### config.mk
export PLATFORM = asap7
export DESIGN_NAME = settable_binary_clock
export DESIGN_NICKNAME = d
export VERILOG_FILES = /design/src/rtl/binary_clock_pkg.sv /design/src/rtl/mod_counter.sv /design/src/rtl/settable_binary_clock.sv
export SDC_FILE = /design/constraint.sdc
export NUM_CORES = 1
export LEC_CHECK = 0
export BUFFER_PORTS_ARGS = -buffer_cell BUFx3_ASAP7_75t_R
export CORE_MARGIN = 0.5
export CORE_UTILIZATION = 35
export CORNER = WC
export CTS_CLUSTER_DIAMETER = 30
export DETAILED_ROUTE_END_ITERATION = 10
export PLACE_DENSITY = 0.5
export SYNTH_ARGS = -nofsm -noshare
export SYNTH_HDL_FRONTEND = slang
export SYNTH_SLANG_ARGS = --single-unit
### constraint.sdc
# times in ps, capacitances in fF
create_clock -name i_clk -period 540 [get_ports i_clk]
set_input_delay 81 -clock i_clk [delete_from_list [all_inputs] [get_ports i_clk]]
set_output_delay 81 -clock i_clk [all_outputs]
set_load 3 [all_outputs]
### src/rtl/binary_clock_pkg.sv
// Shared types and constants for the settable binary clock.
package binary_clock_pkg;

   typedef enum logic [1:0] {
      RUN   = 2'd0,
      SET_H = 2'd1,
      SET_M = 2'd2
   } mode_e;

   localparam int SEC_LIMIT  = 60;
   localparam int MIN_LIMIT  = 60;
   localparam int HR24_LIMIT = 24;
   localparam int HR12_LIMIT = 12;

   localparam int SEC_W = 6;
   localparam int MIN_W = 6;
   localparam int HR_W  = 5;

   // Width of a counter that must hold 0..n-1; never narrower than one bit.
   function automatic int cnt_width(input int n);
      return (n > 1) ? $clog2(n) : 1;
   endfunction

endpackage

### src/rtl/mod_counter.sv
// Modulo counter covering BASE..BASE+LIMIT-1. i_en is the cascade enable and
// produces a carry when wrapping; i_inc is a manual step that wraps silently.
module mod_counter #(
   parameter int W       = 6,
   parameter int LIMIT   = 60,
   parameter int BASE    = 0,
   parameter int RST_VAL = 0
) (
   input  logic         i_clk,
   input  logic         i_rst,
   input  logic         i_clr,
   input  logic         i_en,
   input  logic         i_inc,
   output logic [W-1:0] o_value,
   output logic         o_carry
);

   localparam logic [W-1:0] MAX_V  = W'(BASE + LIMIT - 1);
   localparam logic [W-1:0] BASE_V = W'(BASE);
   localparam logic [W-1:0] RST_V  = W'(RST_VAL);

   logic [W-1:0] r_value;
   logic         w_at_max;

   assign w_at_max = (r_value == MAX_V);
   assign o_carry  = i_en & w_at_max;
   assign o_value  = r_value;

   // count with wrap on either the cascade enable or a manual step
   always_ff @(posedge i_clk) begin
      if (i_rst || i_clr) begin
         r_value <= RST_V;
      end else if (i_en || i_inc) begin
         r_value <= w_at_max ? BASE_V : (r_value + {{(W-1){1'b0}}, 1'b1});
      end else begin
         r_value <= r_value;
      end
   end

endmodule

### src/rtl/settable_binary_clock.sv
// Binary clock with button-driven set mode and a row-scanned LED matrix.
module settable_binary_clock
   import binary_clock_pkg::*;
#(
   parameter int DIV      = 100,
   parameter int SCAN_DIV = 1,
   parameter int ROWS     = 4,
   parameter int COLS     = 4,
   parameter int MODE24   = 1
) (
   input  logic            i_clk,
   input  logic            i_rst,
   input  logic            i_btn_mode,
   input  logic            i_btn_inc,
   output logic [ROWS-1:0] o_rows,
   output logic [COLS-1:0] o_cols,
   output logic            o_sec_tick,
   output logic            o_day_tick
);

   localparam int NPIX     = ROWS * COLS;
   localparam int PIX_W    = (NPIX > 17) ? NPIX : 17;
   localparam int HALF     = (DIV / 2 > 0) ? DIV / 2 : 1;
   localparam int PRE_W    = cnt_width(DIV);
   localparam int BLK_W    = cnt_width(HALF);
   localparam int SCN_W    = cnt_width(SCAN_DIV);
   localparam int ROW_W    = cnt_width(ROWS);
   localparam int HR_LIMIT = (MODE24 != 0) ? HR24_LIMIT : HR12_LIMIT;
   localparam int HR_BASE  = (MODE24 != 0) ? 0 : 1;
   localparam int HR_RST   = (MODE24 != 0) ? 0 : 12;

   localparam logic [PRE_W-1:0] PRE_MAX = PRE_W'(DIV - 1);
   localparam logic [BLK_W-1:0] BLK_MAX = BLK_W'(HALF - 1);
   localparam logic [SCN_W-1:0] SCN_MAX = SCN_W'(SCAN_DIV - 1);
   localparam logic [ROW_W-1:0] ROW_MAX = ROW_W'(ROWS - 1);

   mode_e            r_state, w_state_nxt;
   logic             r_mode_prev, r_inc_prev;
   logic             w_mode_rise, w_inc_rise, w_inc_ok;
   logic             w_run, w_set_h, w_set_m, w_leave_set;
   logic [PRE_W-1:0] r_presc;
   logic             w_strobe;
   logic [BLK_W-1:0] r_blink_cnt;
   logic             r_blink;
   logic [SCN_W-1:0] r_scan_cnt;
   logic [ROW_W-1:0] r_row;
   logic [SEC_W-1:0] w_sec;
   logic [MIN_W-1:0] w_min;
   logic [HR_W-1:0]  w_hr;
   logic             w_sec_carry, w_min_carry, w_hr_carry;
   logic [PIX_W-1:0] w_pix;
   logic [COLS-1:0]  w_row_pix;
   logic [ROWS-1:0]  r_rows;
   logic [COLS-1:0]  r_cols;
   logic             r_sec_tick, r_day_tick;

   // Sampling the buttons during reset too means a button held through
   // reset is seen as already high and cannot fake a rising edge.
   always_ff @(posedge i_clk) begin
      r_mode_prev <= i_btn_mode;
      r_inc_prev  <= i_btn_inc;
   end

   assign w_mode_rise = i_btn_mode & ~r_mode_prev;
   assign w_inc_rise  = i_btn_inc & ~r_inc_prev;
   // a mode change in the same cycle swallows the increment
   assign w_inc_ok    = w_inc_rise & ~w_mode_rise;

   // mode state register
   always_ff @(posedge i_clk) begin
      if (i_rst) begin
         r_state <= RUN;
      end else begin
         r_state <= w_state_nxt;
      end
   end

   // mode next-state: each mode press advances RUN -> SET_H -> SET_M -> RUN
   always_comb begin
      w_state_nxt = r_state;
      case (r_state)
         RUN:     w_state_nxt = w_mode_rise ? SET_H : RUN;
         SET_H:   w_state_nxt = w_mode_rise ? SET_M : SET_H;
         SET_M:   w_state_nxt = w_mode_rise ? RUN : SET_M;
         default: w_state_nxt = RUN;
      endcase
   end

   // mode decode
   always_comb begin
      w_run   = 1'b0;
      w_set_h = 1'b0;
      w_set_m = 1'b0;
      case (r_state)
         RUN:     w_run   = 1'b1;
         SET_H:   w_set_h = 1'b1;
         SET_M:   w_set_m = 1'b1;
         default: w_run   = 1'b1;
      endcase
   end

   assign w_leave_set = w_set_m & w_mode_rise;

   // seconds prescaler: runs only in RUN, restarts when leaving set mode
   always_ff @(posedge i_clk) begin
      if (i_rst || w_leave_set) begin
         r_presc <= '0;
      end else if (w_run) begin
         r_presc <= (r_presc == PRE_MAX) ? '0 : (r_presc + {{(PRE_W-1){1'b0}}, 1'b1});
      end else begin
         r_presc <= r_presc;
      end
   end

   assign w_strobe = w_run & (r_presc == PRE_MAX);

   mod_counter #(.W(SEC_W), .LIMIT(SEC_LIMIT), .BASE(0), .RST_VAL(0)) u_sec (
      .i_clk   (i_clk),
      .i_rst   (i_rst),
      .i_clr   (w_leave_set),
      .i_en    (w_strobe),
      .i_inc   (1'b0),
      .o_value (w_sec),
      .o_carry (w_sec_carry)
   );

   mod_counter #(.W(MIN_W), .LIMIT(MIN_LIMIT), .BASE(0), .RST_VAL(0)) u_min (
      .i_clk   (i_clk),
      .i_rst   (i_rst),
      .i_clr   (1'b0),
      .i_en    (w_sec_carry),
      .i_inc   (w_set_m & w_inc_ok),
      .o_value (w_min),
      .o_carry (w_min_carry)
   );

   mod_counter #(.W(HR_W), .LIMIT(HR_LIMIT), .BASE(HR_BASE), .RST_VAL(HR_RST)) u_hr (
      .i_clk   (i_clk),
      .i_rst   (i_rst),
      .i_clr   (1'b0),
      .i_en    (w_min_carry),
      .i_inc   (w_set_h & w_inc_ok),
      .o_value (w_hr),
      .o_carry (w_hr_carry)
   );

   // free-running blink phase, toggling every half second
   always_ff @(posedge i_clk) begin
      if (i_rst) begin
         r_blink_cnt <= '0;
         r_blink     <= 1'b0;
      end else if (r_blink_cnt == BLK_MAX) begin
         r_blink_cnt <= '0;
         r_blink     <= ~r_blink;
      end else begin
         r_blink_cnt <= r_blink_cnt + {{(BLK_W-1){1'b0}}, 1'b1};
         r_blink     <= r_blink;
      end
   end

   // row scan: step to the next row every SCAN_DIV cycles
   always_ff @(posedge i_clk) begin
      if (i_rst) begin
         r_scan_cnt <= '0;
         r_row      <= '0;
      end else if (r_scan_cnt == SCN_MAX) begin
         r_scan_cnt <= '0;
         r_row      <= (r_row == ROW_MAX) ? '0 : (r_row + {{(ROW_W-1){1'b0}}, 1'b1});
      end else begin
         r_scan_cnt <= r_scan_cnt + {{(SCN_W-1){1'b0}}, 1'b1};
         r_row      <= r_row;
      end
   end

   // pixel map: minutes, hours, then seconds when the matrix is big enough
   always_comb begin
      w_pix = '0;
      if (w_set_m && r_blink) begin
         w_pix[5:0] = '0;
      end else begin
         w_pix[5:0] = w_min;
      end
      if (w_set_h && r_blink) begin
         w_pix[10:6] = '0;
      end else begin
         w_pix[10:6] = w_hr;
      end
      if (NPIX >= 17) begin
         w_pix[16:11] = w_sec;
      end else begin
         w_pix[16:11] = '0;
      end
   end

   assign w_row_pix = w_pix[r_row * COLS +: COLS];

   // registered display drive and tick pulses
   always_ff @(posedge i_clk) begin
      if (i_rst) begin
         r_rows     <= '1;
         r_cols     <= '0;
         r_sec_tick <= 1'b0;
         r_day_tick <= 1'b0;
      end else begin
         r_rows     <= ~(ROWS'(1) << r_row);
         r_cols     <= w_row_pix;
         r_sec_tick <= w_strobe;
         r_day_tick <= w_hr_carry;
      end
   end

   assign o_rows     = r_rows;
   assign o_cols     = r_cols;
   assign o_sec_tick = r_sec_tick;
   assign o_day_tick = r_day_tick;

endmodule

==> Yosys cells after proc, flatten, opt, wreduce, memory -nomap -nowiden <==
Cells that the tools add are included.
{ "totals": {"register_bits": 48, "input_bits": 4, "wordCells": 71} }
{ "op_classes": {"n_addsub": 7, "eq_ne": 8, "shifts": 2, "mux": 14, "n_bitwise": 16, "n_reduce_logical": 9} }
{ "op_table": {"columns": ["op", "count"], "rows": [
  ["adder 6 x 1 -> 6 bit (second input constant)", 3],
  ["== test 6 bit (second input constant)", 3],
  ["two-way mux 6 bit", 3],
  ["variable part select 17 x 5 -> 4 bit", 1],
  ["AND 1 bit", 10],
  ["two-way mux 5 bit", 2],
  ["adder 7 x 1 -> 7 bit (second input constant)", 1],
  ["== test 7 bit (second input constant)", 1],
  ["two-way mux 7 bit", 1],
  ["two-way mux 2 bit", 3],
  ["case mux 2 bit (3 select lines)", 1],
  ["OR reduction 2 bit", 3],
  ["adder 5 x 1 -> 5 bit (second input constant)", 1],
  ["== test 5 bit (second input constant)", 1],
  ["inverter 1 bit", 5],
  ["== test 2 bit (second input constant)", 2],
  ["two-way mux 1 bit", 4],
  ["inverter 4 bit", 1],
  ["<< shifter 1 x 2 -> 4 bit (first input constant)", 1],
  ["logical OR 1 bit", 3],
  ["adder 2 x 1 -> 2 bit (second input constant)", 1],
  ["== test 2 x 1 -> 1 bit (second input constant)", 1],
  ["logical AND 1 bit", 2],
  ["zero test 2 bit", 1],
  ["adder 1 bit (second input constant)", 1]
]} }

==> Longest topological paths before layout <==
Gate-level depths: netlist (run 1).
{ "depth": {"word_depth": 7, "depth_mapped": 7, "mapped_depth_nobuf": 5} }

==> Modules after synthesis <==
From an unflattened synthesis (run 1), not the netlist that was laid out.
{ "hier_totals": {"cells_unflattened": 253, "area_unflattened_um2": 33.286} }
{ "modules_own_cells": {"columns": ["module", "n_inst", "cells_per_inst", "area_each_um2"], "rows": [
  ["settable_binary_clock", 1, 140, 18.969],
  ["mod_counter at u_min ...", 2, 41, 5.278],
  ["mod_counter at u_hr", 1, 31, 3.762]
]} }

==> Worst setup path before layout (run 1) <==
No wires, ideal clock.
{ "synth_path": {"path_type": "register to register", "from": "reg r_state[1]", "to": "reg u_sec.r_value[4], in the netlist u_sec.o_value[4]", "t_arrival_ps": 419.8, "path_slack_ps": 90.7, "stages_incl_launch_ff": 7, "path_buffers": 1, "path_cell_list": "DFFHQNx1 > XOR2x2 > OR3x1 > BUFx2 > OR4x1 > XOR2x2 > AND3x1"} }
{ "synth_via": {"elab_chain_len": 4, "word_cells_on_any_way": 8, "classes_between": "eq/ne: 2; mux: 2; bitwise: 2; reduce/logical: 2"} }
{ "synth_rtl": {"columns": ["element", "line", "text"], "rows": [
  ["start: declaration", "settable_binary_clock.sv:37", "mode_e r_state, w_state_nxt;"],
  ["start signal: assignment", "settable_binary_clock.sv:74", "r_state <= w_state_nxt;"],
  ["== test 2 bit / == test 2 x 1 -> 1 bit (equally long branches)", "settable_binary_clock.sv:94", "case (r_state)"],
  ["OR reduction 2 bit (no line) / two-way mux 1 bit (equally long branches)", null, null],
  ["two-way mux 1 bit / AND 1 bit (equally long branches)", "settable_binary_clock.sv:94, settable_binary_clock.sv:102", null],
  ["AND 1 bit / logical OR 1 bit (equally long branches)", "settable_binary_clock.sv:115, mod_counter.sv:31", null],
  ["end signal: assignment", "mod_counter.sv:34", "r_value <= w_at_max ? BASE_V : (r_value + {{(W-1){1'b0}}, 1'b1});"],
  ["end signal: assignment", "mod_counter.sv:36", "r_value <= r_value;"],
  ["end: declaration", "mod_counter.sv:22", "logic [W-1:0] r_value;"]
]} }
Parallel ways exist; a longest one is shown, timed or not.
A chain may end at the register's enable or synchronous reset.

==> Worst setup path after layout (run 1) <==
{ "layout_path": {"from": "reg u_min.r_value[0], in the netlist u_min.o_value[0]", "to": "reg u_hr.r_value[1], in the netlist u_hr.o_value[1]"} }
{ "layout_via": {"elab_chain_len": 3} }
{ "layout_rtl": {"columns": ["element", "line", "text"], "rows": [
  ["start: declaration", "mod_counter.sv:22", null],
  ["start signal: assignment", "mod_counter.sv:34", null],
  ["start signal: assignment", "mod_counter.sv:36", null],
  ["== test 6 bit", "mod_counter.sv:25", "assign w_at_max = (r_value == MAX_V);"],
  ["AND 1 bit", "mod_counter.sv:26", "assign o_carry = i_en & w_at_max;"],
  ["logical OR 1 bit", "mod_counter.sv:33", "end else if (i_en || i_inc) begin"],
  ["end signal: assignment", "mod_counter.sv:34", null],
  ["end signal: assignment", "mod_counter.sv:36", null],
  ["end: declaration", "mod_counter.sv:22", null]
]} }
Every way passes these cells.

==> results of run 1 <==
==> final timing paths <==
check,depth (start not counted),end,from
worst min register to register,1,o_cols[2],u_min.o_value[2]
worst max-delay path,5,u_hr.o_value[1],u_min.o_value[0]
worst min-delay path,2,r_mode_prev,i_btn_mode
worst max register to register,5,u_hr.o_value[1],u_min.o_value[0]
==> kinds of logic after synthesis <==
group	Yosys count
compound gates	28
buf+inv	44
xor+xnor	12
flops	48
simple gates	129
other cells	1
==> placed cells by master, fill, tap and decap left out, types with 5 or more instances in the layout <==
master | Yosys | routed
DFFHQNx1 | 48 | 48
NOR2x1 | 17 | 17
OA21x2 | 8 | 8
OR2x2 | 5 | 5
BUFx3 | 0 | 13
OR3x1 | 21 | 21
NAND2x1 | 13 | 13
AND4x1 | 5 | 5
OR4x1 | 21 | 21
XOR2x2 | 7 | 7
AND2x2 | 14 | 14
AND3x1 | 26 | 26
BUFx2 | 10 | 11
INVx1 | 33 | 33
XNOR2x2 | 5 | 5
OAI21x1 | 8 | 8
==> power by group <==
part / switching (µW) / internal (µW)
clock network: 25.5 / 15.6
logic: 8.69 / 9.17
registers: 4.07 / 87.7
total: 38.3 / 112
==> cells in the mapped netlist, drive strengths merged <==
cell type	number	area, µm²
XNOR2	5	0.802
OR2	5	0.437
OA31	1	0.219
DFFHQN	48	14.0
NAND2	13	1.14
AND3	26	2.27
OAI21	8	0.933
OR4	21	2.14
AND2	14	1.22
NOR2	17	1.49
XOR2	7	1.12
TIELO	1	0.0437
BUF	11	0.875
AO21	3	0.262
AOI21	4	0.467
NOR3	3	0.481
OA21	8	0.816
OR5	3	0.350
AND4	5	0.510
OR3	21	1.84
OA33	2	0.292
OA211	1	0.117
INV	33	1.44
AND5	1	0.117
OAI22	1	0.146
==> stage by stage <==
stage | hold WS, ps | setup slack (ps) | instance area [µm²] | utilization [%] | total power, µW
floorplan | 65.0 | 90.7 | 33.5 | - | 110
global placement | 90.7 | 75.2 | 36.1 | 38.2 | 113
detailed placement | 91.2 | 68.6 | 36.1 | 38.2 | 113
CTS | 10.3 | 55.4 | 37.0 | 39.1 | 153
global route | 6.52 | 38.2 | 37.0 | 39.1 | 156
finish | 13.7 | 57.1 | 37.0 | 39.1 | 151
==> per-layer routing <==
metal | vias to the layer above | global-route usage [%]
M1 | 918 | -
M2 | 1129 | 13.6
M3 | 65 | 10.9
M4 | 12 | 1.61
M5 | 0 | 1.44
M6 | 0 | 0
M7 | - | 0
==> layout make-up <==
| class | instances | area share [%] |
|---|---|---|
| clock inverter | 1 | 0.197 |
| timing repair buffer | 18 | 4.06 |
| sequential | 48 | 37.9 |
| tie | 1 | 0.118 |
| inverter | 33 | 3.90 |
| multi-input combinational | 169 | 46.5 |
| clock buffer | 7 | 1.74 |
| tap | 72 | 5.68 |
==> worst reg2reg max path: stages (launching register included) <==
cell and delay, ps:
DFFHQNx1 120, OR4x1 92, OR3x1 66, OR4x1 103
AND4x1 49, OR4x1 51
==> flip-flops by register name (all words and copies together), names as in the netlist, 2 cells and up <==
signal / cells
r_blink_cnt: 6
u_sec.o_value: 6
r_state: 2
o_rows: 4
r_presc: 7
u_min.o_value: 6
r_row: 2
o_cols: 4
u_hr.o_value: 5
==> flow_metrics.py, run 1 <==
metrics = {
    "clocking": {
        "cts.hold.buffers_added": 2,
        "clkTransAtPathRegs_ps": 67,
        "cts.path.max_buffers": 2,
        "cts_max_level": 2,
        "tritoncts.num_buffers": 5,
        "cts_root_buf": "BUFx2",
        "total_clock_sinks": 48,
        "insertion_delay_ps": 85,
        "ctsResizeCount": 0,
        "cts_post_setup_buffers_inserted": 0,
        "tritoncts": "done",
    },
    "critical_path": {
        "buf_inv_on_cp": 0,
        "critical_path_peak_fanout": 9,
        "critPathKind": "flop to flop",
        "cp.arrival_ps": 565,
        "critPathMaxStageDelay_ps": 120,
        "crit_slowest_cell": "DFFHQNx1",
        "crit_path_frequent_cell": "OR4x1",
        "critical_path_required_ps": 622,
        "crit_path_start_kind": "flop",
        "worst_setup_path_end_kind": "flop",
        "critPathTopFamily": "simple AND/OR/NAND/NOR gates",
        "reg2reg_setup_slack_ps": 57,
        "crit_path_cell_chain": "OR4x1, OR3x1, OR4x1, AND4x1, OR4x1",
    },
    "layout": {
        "multi_input_comb_area_um2": 17.2,
        "layout.cells.non_filler": 349,
        "fillerInstances": 453,
        "area_growth_pct": 10.3,
        "antenna_cells": 0,
        "finish.net_count": 280,
        "layout-drive-gt1-share_pct": 24.9,
        "regArea_um2": 14.0,
    },
    "global_route": {
        "via_count_of_the_first_global_routing_pass": 1909,
        "grt_util_all_layers_pct": 5.63,
        "total_grt_overflow": 0,
        "grt_first_pass_wirelength_um": 829,
        "grt_start_max_net_pins": 23,
    },
    "timing": {
        "grt_setup_unrepaired": "false",
        "max-slew-margin-rel_pct": 52.8,
        "timing.final.crit_share_pct": 89.4,
        "timing_hold_violations_final": 0,
        "max_clock_freq_mhz": 2070,
        "setup-violations-final": 0,
        "tightestPinTransition_ps": 151,
        "setup_tns_ps": 0,
        "clock-skew-final_ps": 10.1,
        "report.final.slew_viol_count": 0,
        "finalWorstPathRequiredPeriod_ps": 483,
    },
    "logic_synthesis": {
        "synth-seq-cells": 48,
        "post_synth_instance_area_um2": 33.5,
        "syn_inst": 262,
        "yosysWarnings": 1,
        "syn_area_per_cell_um2": 0.128,
        "synth_sequential_area_ratio_pct": 41.7,
        "synth_xor_xnor_area_share_pct": 5.74,
        "synth_comb_area_leader": "simple AND/OR/NAND/NOR gates",
        "simple_gate_share_of_the_synthesized_area_pct": 35.8,
        "netlist-cell-type-count": 26,
        "synth_nets": 266,
        "adder_and_majority_cell_fraction_of_the_synthesized_area_pct": 0,
        "synth_compound_gate_area_share_pct": 9.70,
    },
    "detailed_routing": {
        "routedLengthm2_um": 231,
        "m3_length_um": 241,
        "drc": 0,
        "first_pass_iters": 4,
        "num_vias": 2124,
        "top_layer": "M5",
        "final_ant_viol_nets": 0,
        "detailroute.wirelength.m4_um": 26,
        "routedWlPerCell_um": 1.45,
        "drt-total-wl_um": 507,
        "dr.first_iter.drc_count": 37,
        "routed_via_density": 6.09,
    },
    "run_status": {
        "status": "completed",
    },
    "die": {
        "floorplan.initialDensity_pct": 35.5,
        "placement_rows": 36,
        "dieHeight_um": 10.8,
        "core_area_um2": 94.5,
        "number_of_top_level_pins": 14,
        "chipWidth_um": 10.8,
        "floorplan.die_area_um2": 116,
    },
    "power": {
        "vdd.ir_drop.worst_v": 0.00108,
        "power_per_cell_area_mw_per_mm2": 4090,
        "leakagePower_uw": 0.439,
    },
    "placed_design": {
        "io_buffer_count": 13,
        "gpl.final_weighted_congestion": 0.500,
        "post-place-cells": 339,
        "dp_hpwl_um": 372,
    },
    "flow_run": {
        "max_cap_viol_count": 0,
    },
    "hold_path": {
        "hold_class": "input pin to flop",
    },
}
Power figures use the tool's default switching activity.
==> run 2: changes to the inputs <==
CORE_ASPECT_RATIO = 0.9   (was unset)
==> run 2 against run 1 <==
Against the previous run:
- setup slack better by 2.7 ps
- maximum frequency up 0.57%
- die area about the same
- critical path depth unchanged
- flip-flop and latch count unchanged
- utilization up 0.17 points
- clock power up 10%
- global-route usage up 0.19 points
- final cell count down 0.86%
- first-iteration DRC count up 73%
==> flow_metrics.py, run 2 (synthesis results as in run 1) <==
metrics = {
    "layout": {
        "mostFrequentLayoutCell": "DFFHQNx1",
        "layout-drive-gt1-share_pct": 25.2,
        "largest_register_ff_count": 7,
        "max_flop_register": "r_presc",
        "final_cell_mix": "48 x DFFHQNx1, 33 x INVx1, 26 x AND3x1",
        "antenna_cells": 0,
        "finish.net_count": 281,
        "area_growth_pct": 10.4,
        "layout.cell_area.non_filler_um2": 37.0,
    },
    "timing": {
        "timing.final.crit_share_pct": 88.9,
        "tightestPinTransition_ps": 147,
        "max-slew-margin-rel_pct": 54.0,
        "grt_setup_unrepaired": "false",
        "timing_hold_violations_final": 0,
        "setup_tns_ps": 0,
        "max_clock_freq_mhz": 2080,
        "setup-violations-final": 0,
        "clock-skew-final_ps": 10.7,
        "finalWorstPathRequiredPeriod_ps": 480,
        "report.final.slew_viol_count": 0,
    },
    "clocking": {
        "tritoncts.num_buffers": 5,
        "cts_root_buf": "BUFx2",
        "tritoncts": "done",
        "clkTransAtPathRegs_ps": 74,
        "total_clock_sinks": 48,
        "cts_max_level": 2,
        "cts.path.max_buffers": 2,
        "ctsResizeCount": 0,
        "insertion_delay_ps": 87,
    },
    "critical_path": {
        "critical_path_peak_fanout": 9,
        "cp.arrival_ps": 565,
        "critPathMaxStageDelay_ps": 117,
        "crit_path_cell_chain": "OR4x1, OR3x1, OR4x1, AND3x1, OR4x1",
        "crit_path_frequent_cell": "OR4x1",
        "critPathTopFamily": "simple AND/OR/NAND/NOR gates",
        "buf_inv_on_cp": 0,
        "worst_setup_path_end_kind": "flop",
        "crit_path_start_kind": "flop",
        "critPathKind": "flop to flop",
        "critical_path_required_ps": 625,
        "crit_slowest_cell": "DFFHQNx1",
    },
    "detailed_routing": {
        "routedWlPerCell_um": 1.48,
        "m3_length_um": 244,
        "final_ant_viol_nets": 0,
        "routed_via_density": 6.06,
        "first_pass_iters": 2,
        "dr.first_iter.drc_count": 64,
        "top_layer": "M5",
        "num_vias": 2097,
        "drt-total-wl_um": 512,
        "drc": 0,
        "detailroute.wirelength.m4_um": 18,
        "routedLengthm2_um": 240,
    },
    "flow_run": {
        "max_cap_viol_count": 0,
    },
    "hold_path": {
        "hold_class": "input pin to flop",
    },
    "power": {
        "power.share.clock_pct": 29.2,
        "sw_share_pct": 26.1,
        "vdd.ir_drop.worst_v": 0.00108,
        "combPwrFrac_pct": 11.7,
        "power_per_cell_area_mw_per_mm2": 4200,
        "power.net_switching_uw": 40.7,
        "internal-power_uw": 114,
        "sequential_fraction_of_design_power_pct": 59.1,
        "leakagePower_uw": 0.442,
    },
    "placed_design": {
        "dp_hpwl_um": 371,
        "io_buffer_count": 13,
        "dpl_cell_area_um2": 36.1,
        "gpl.final_weighted_congestion": 0.496,
    },
    "global_route": {
        "grt_util_all_layers_pct": 5.82,
        "via_count_of_the_first_global_routing_pass": 2042,
        "total_grt_overflow": 0,
        "grt_first_pass_wirelength_um": 889,
        "grt_start_max_net_pins": 23,
    },
    "die": {
        "core_area_um2": 94.2,
        "floorplan.die_area_um2": 116,
        "chipWidth_um": 11.3,
        "placement_rows": 34,
        "number_of_top_level_pins": 14,
        "floorplan.initialDensity_pct": 35.6,
        "dieHeight_um": 10.3,
    },
    "run_status": {
        "status": "completed",
    },
}
==> run 2: power groups by stage <==
stage          logic [µW]  registers, µW  clock network [µW]
2_1_floorplan        15.3           94.9                   0
3_3_place_gp         18.1           95.2                   0
3_5_place_dp         18.1           95.3                   0
4_1_cts              18.3           91.9                46.9
5_1_grt              19.3           92.3                48.8
6_report             18.2           91.9                45.4
==> run 2: through the flow <==
stage	hold slack, ps	power, µW	utilization (%)	std cells	worst slack (ps)
after global placement	90.5	113	38.3	336	78.8
after CTS	9.92	157	39.3	346	60.8
final	12.1	155	39.3	346	59.8
after global routing	5.83	160	39.3	346	48.3
after floorplan	65.0	110	-	262	90.7
after detailed placement	90.7	113	38.3	336	72.9
==> run 2: per-layer routing <==
metal	vias up	track usage, %
M1	920	-
M2	1120	14.5
M3	43	11.0
M4	14	1.70
M5	0	1.41
M6	0	0
M7	-	0
==> run 2: timing repair <==
action / 4_1_cts / 5_1_grt
hold buffers: 2 / 0
setup buffers: 0 / 0
endpoints found under the hold margin: 2 / 0
==> run 2: final timing paths <==
path	start	to	slack (ps)	cells past startpoint
worst max-delay path	u_min.o_value[3]	u_hr.o_value[3]	60	5
worst min-delay path	i_btn_mode	r_mode_prev	12	2
worst max register to register	u_min.o_value[3]	u_hr.o_value[3]	60	5
worst min register to register	u_min.o_value[2]	o_cols[2]	85	1
==> run 2: layout make-up <==
type	instances	area, µm²
timing repair buffer	19	1.57
tap	68	1.98
sequential	48	14.0
fill	471	57.2
clock buffer	7	0.685
tie	1	0.0437
inverter	33	1.44
clock inverter	1	0.117
multi-input combinational	169	17.2
==> run 3: changes to the inputs <==
CORE_ASPECT_RATIO = 2   (was 0.9)
PLACE_DENSITY = 0.52   (was 0.5)
clock period = 399 ps   (was 540 ps; I/O delays follow)
==> run 3 against run 2 <==
Against the previous run:
- sequential power up 34%
- wire length up 9.2%
- first-iteration DRC count down 55%
- largest power group unchanged
- clock power up 74%
- critical endpoint unchanged
- the flow now finishes with violations (setup timing)
- clock skew down 5.0 ps
==> flow_metrics.py, run 3 (synthesis results as in run 1) <==
metrics = {
    "detailed_routing": {
        "final_ant_viol_nets": 0,
        "drc": 0,
        "routedWlPerCell_um": 1.34,
        "routed_via_density": 5.52,
        "num_vias": 2307,
        "dr.first_iter.drc_count": 29,
        "drt-total-wl_um": 559,
        "first_pass_iters": 2,
    },
    "critical_path": {
        "worst_r2r_startpoint": "u_sec.o_value[0]",
        "critical_path_peak_fanout": 9,
        "critPathKind": "flop to flop",
        "crit_path_cell_chain": "OR4x1, OR3x1, OR4x1, BUFx6f, AND3x1, OR4x1",
        "cp.arrival_ps": 485,
        "crit_path_frequent_cell": "OR4x1",
        "r2r_cells": 6,
        "critPathTopFamily": "simple AND/OR/NAND/NOR gates",
        "timing.rr.end": "u_hr.o_value[3]",
        "buf_inv_on_cp": 1,
        "reg2reg_setup_slack_ps": -1,
        "crit_path_start_kind": "flop",
        "critical_path_required_ps": 483,
        "crit_slowest_cell": "DFFHQNx1",
        "worst_setup_path_end_kind": "flop",
        "critPathMaxStageDelay_ps": 87,
    },
    "layout": {
        "layout.cell_area.non_filler_um2": 41.3,
        "max_flop_register": "r_presc",
        "area_growth_pct": 23.1,
        "antenna_cells": 0,
        "finish.utilization_pct": 43.7,
        "mostFrequentLayoutCell": "DFFHQNx1",
        "final_cell_mix": "48 x DFFHQNx1, 41 x BUFx2, 33 x INVx1",
        "layout-drive-gt1-share_pct": 34.5,
        "finish.net_count": 319,
        "fillerInstances": 507,
        "largest_register_ff_count": 7,
    },
    "global_route": {
        "grt_util_all_layers_pct": 6.22,
        "via_count_of_the_first_global_routing_pass": 2155,
        "grt_start_max_net_pins": 17,
        "total_grt_overflow": 0,
        "grt_first_pass_wirelength_um": 914,
    },
    "run_status": {
        "status": "finished with violations",
        "violations": "setup timing",
    },
    "clocking": {
        "cts.path.max_buffers": 2,
        "cts_max_level": 2,
        "tritoncts.num_buffers": 5,
        "cts_root_buf": "BUFx4",
        "total_clock_sinks": 48,
        "clkTransAtPathRegs_ps": 44,
        "insertion_delay_ps": 85,
        "tritoncts": "done",
    },
    "timing": {
        "report.final.slew_viol_count": 0,
        "timing_hold_violations_final": 0,
        "finalWorstPathRequiredPeriod_ps": 400,
        "finalWorstSetupSlack_ps": -1.40,
        "max_clock_freq_mhz": 2500,
        "grt_setup_unrepaired": "true",
        "max-slew-margin-rel_pct": 61.0,
        "setup-violations-final": 3,
        "tightestPinTransition_ps": 125,
        "clock-skew-final_ps": 5.73,
        "timing.final.crit_share_pct": 100,
    },
    "hold_path": {
        "worst_hold_path.num_cells": 2,
        "end_point_of_the_most_critical_hold_path": "u_min.o_value[2]",
        "hold_class": "input pin to flop",
        "worst_hold_startpoint": "i_rst",
    },
    "die": {
        "placement_rows": 51,
        "dieHeight_um": 14.8,
        "number_of_top_level_pins": 14,
        "core_area_um2": 94.4,
        "floorplan.initialDensity_pct": 35.5,
        "floorplan.die_area_um2": 118,
        "chipWidth_um": 7.92,
    },
    "placed_design": {
        "gpl.final_weighted_congestion": 0.489,
        "io_buffer_count": 13,
        "dpl_cell_area_um2": 39.5,
        "dp_hpwl_um": 422,
    },
    "power": {
        "sequential_fraction_of_design_power_pct": 53.5,
        "sw_share_pct": 24.8,
        "fin_total_pwr_uw": 230,
        "power_per_cell_area_mw_per_mm2": 5580,
        "vdd.ir_drop.worst_v": 0.00142,
        "leakagePower_uw": 0.515,
        "combPwrFrac_pct": 12.2,
        "power.share.clock_pct": 34.3,
        "power.net_switching_uw": 57.0,
        "internal-power_uw": 173,
    },
    "flow_run": {
        "max_cap_viol_count": 0,
    },
}
==> run 3: per-stage QoR <==
step,setup slack (ps),TNS (ps),std cells,hold WS (ps)
floorplan,-43.2,-454,262,43.8
global placement,-15.4,-34.9,402,69.6
detailed placement,-20.9,-51.0,402,70.2
CTS,-2.62,-7.67,414,9.40
global route,-13.5,-102,418,10.9
finish,-1.40,-1.97,418,10.1
==> run 3: how the worst max path moves through the flow <==
stage                           startpoint               end  slack (ps)  cells after the start
after floorplan                 r_state[1]  u_sec.o_value[4]         -43                      6
after global placement          r_state[0]        r_presc[5]         -15                      6
after detailed placement        r_state[0]        r_presc[5]         -21                      6
after CTS                 u_sec.o_value[0]   u_hr.o_value[3]          -3                      6
after global routing      u_sec.o_value[3]   u_hr.o_value[3]         -13                      6
final                     u_sec.o_value[0]   u_hr.o_value[3]          -1                      6
==> run 3: power groups by stage <==
stage	Combinational, µW	Sequential, µW	Clock, µW
floorplan	20.7	128	0
global placement	27.0	128	0
detailed placement	27.2	128	0
CTS	28.1	123	80.6
global route	29.4	124	83.6
finish	28.0	123	79.1
==> run 3: final cells by class <==
type	count	area (µm²)	area share, %
Inverter	33	1.44	3.50
Clock buffer	6	0.948	2.30
Multi-Input combinational cell	169	17.2	41.6
Tap cell	102	2.97	7.20
Sequential cell	48	14.0	33.9
Timing Repair Buffer	57	4.51	10.9
Clock inverter	2	0.190	0.459
Tie cell	1	0.0437	0.106
==> run 3: routing by layer <==
metal | vias up | track usage (%) | wire length, µm
M7 | - | 0 | 0
M6 | 0 | 0 | 0
M5 | 0 | 2.17 | 12
M4 | 12 | 1.37 | 22
M3 | 65 | 13.0 | 300
M2 | 1234 | 13.6 | 225
M1 | 996 | - | -
==> run 3: repair_timing <==
action                     CTS  global route
pin swaps                    3             5
setup endpoints to repair    8            12
hold buffers                 4             0
cloned                       0             0
resized for setup            3             1
hold endpoints to repair     2             0
setup buffers                0             4
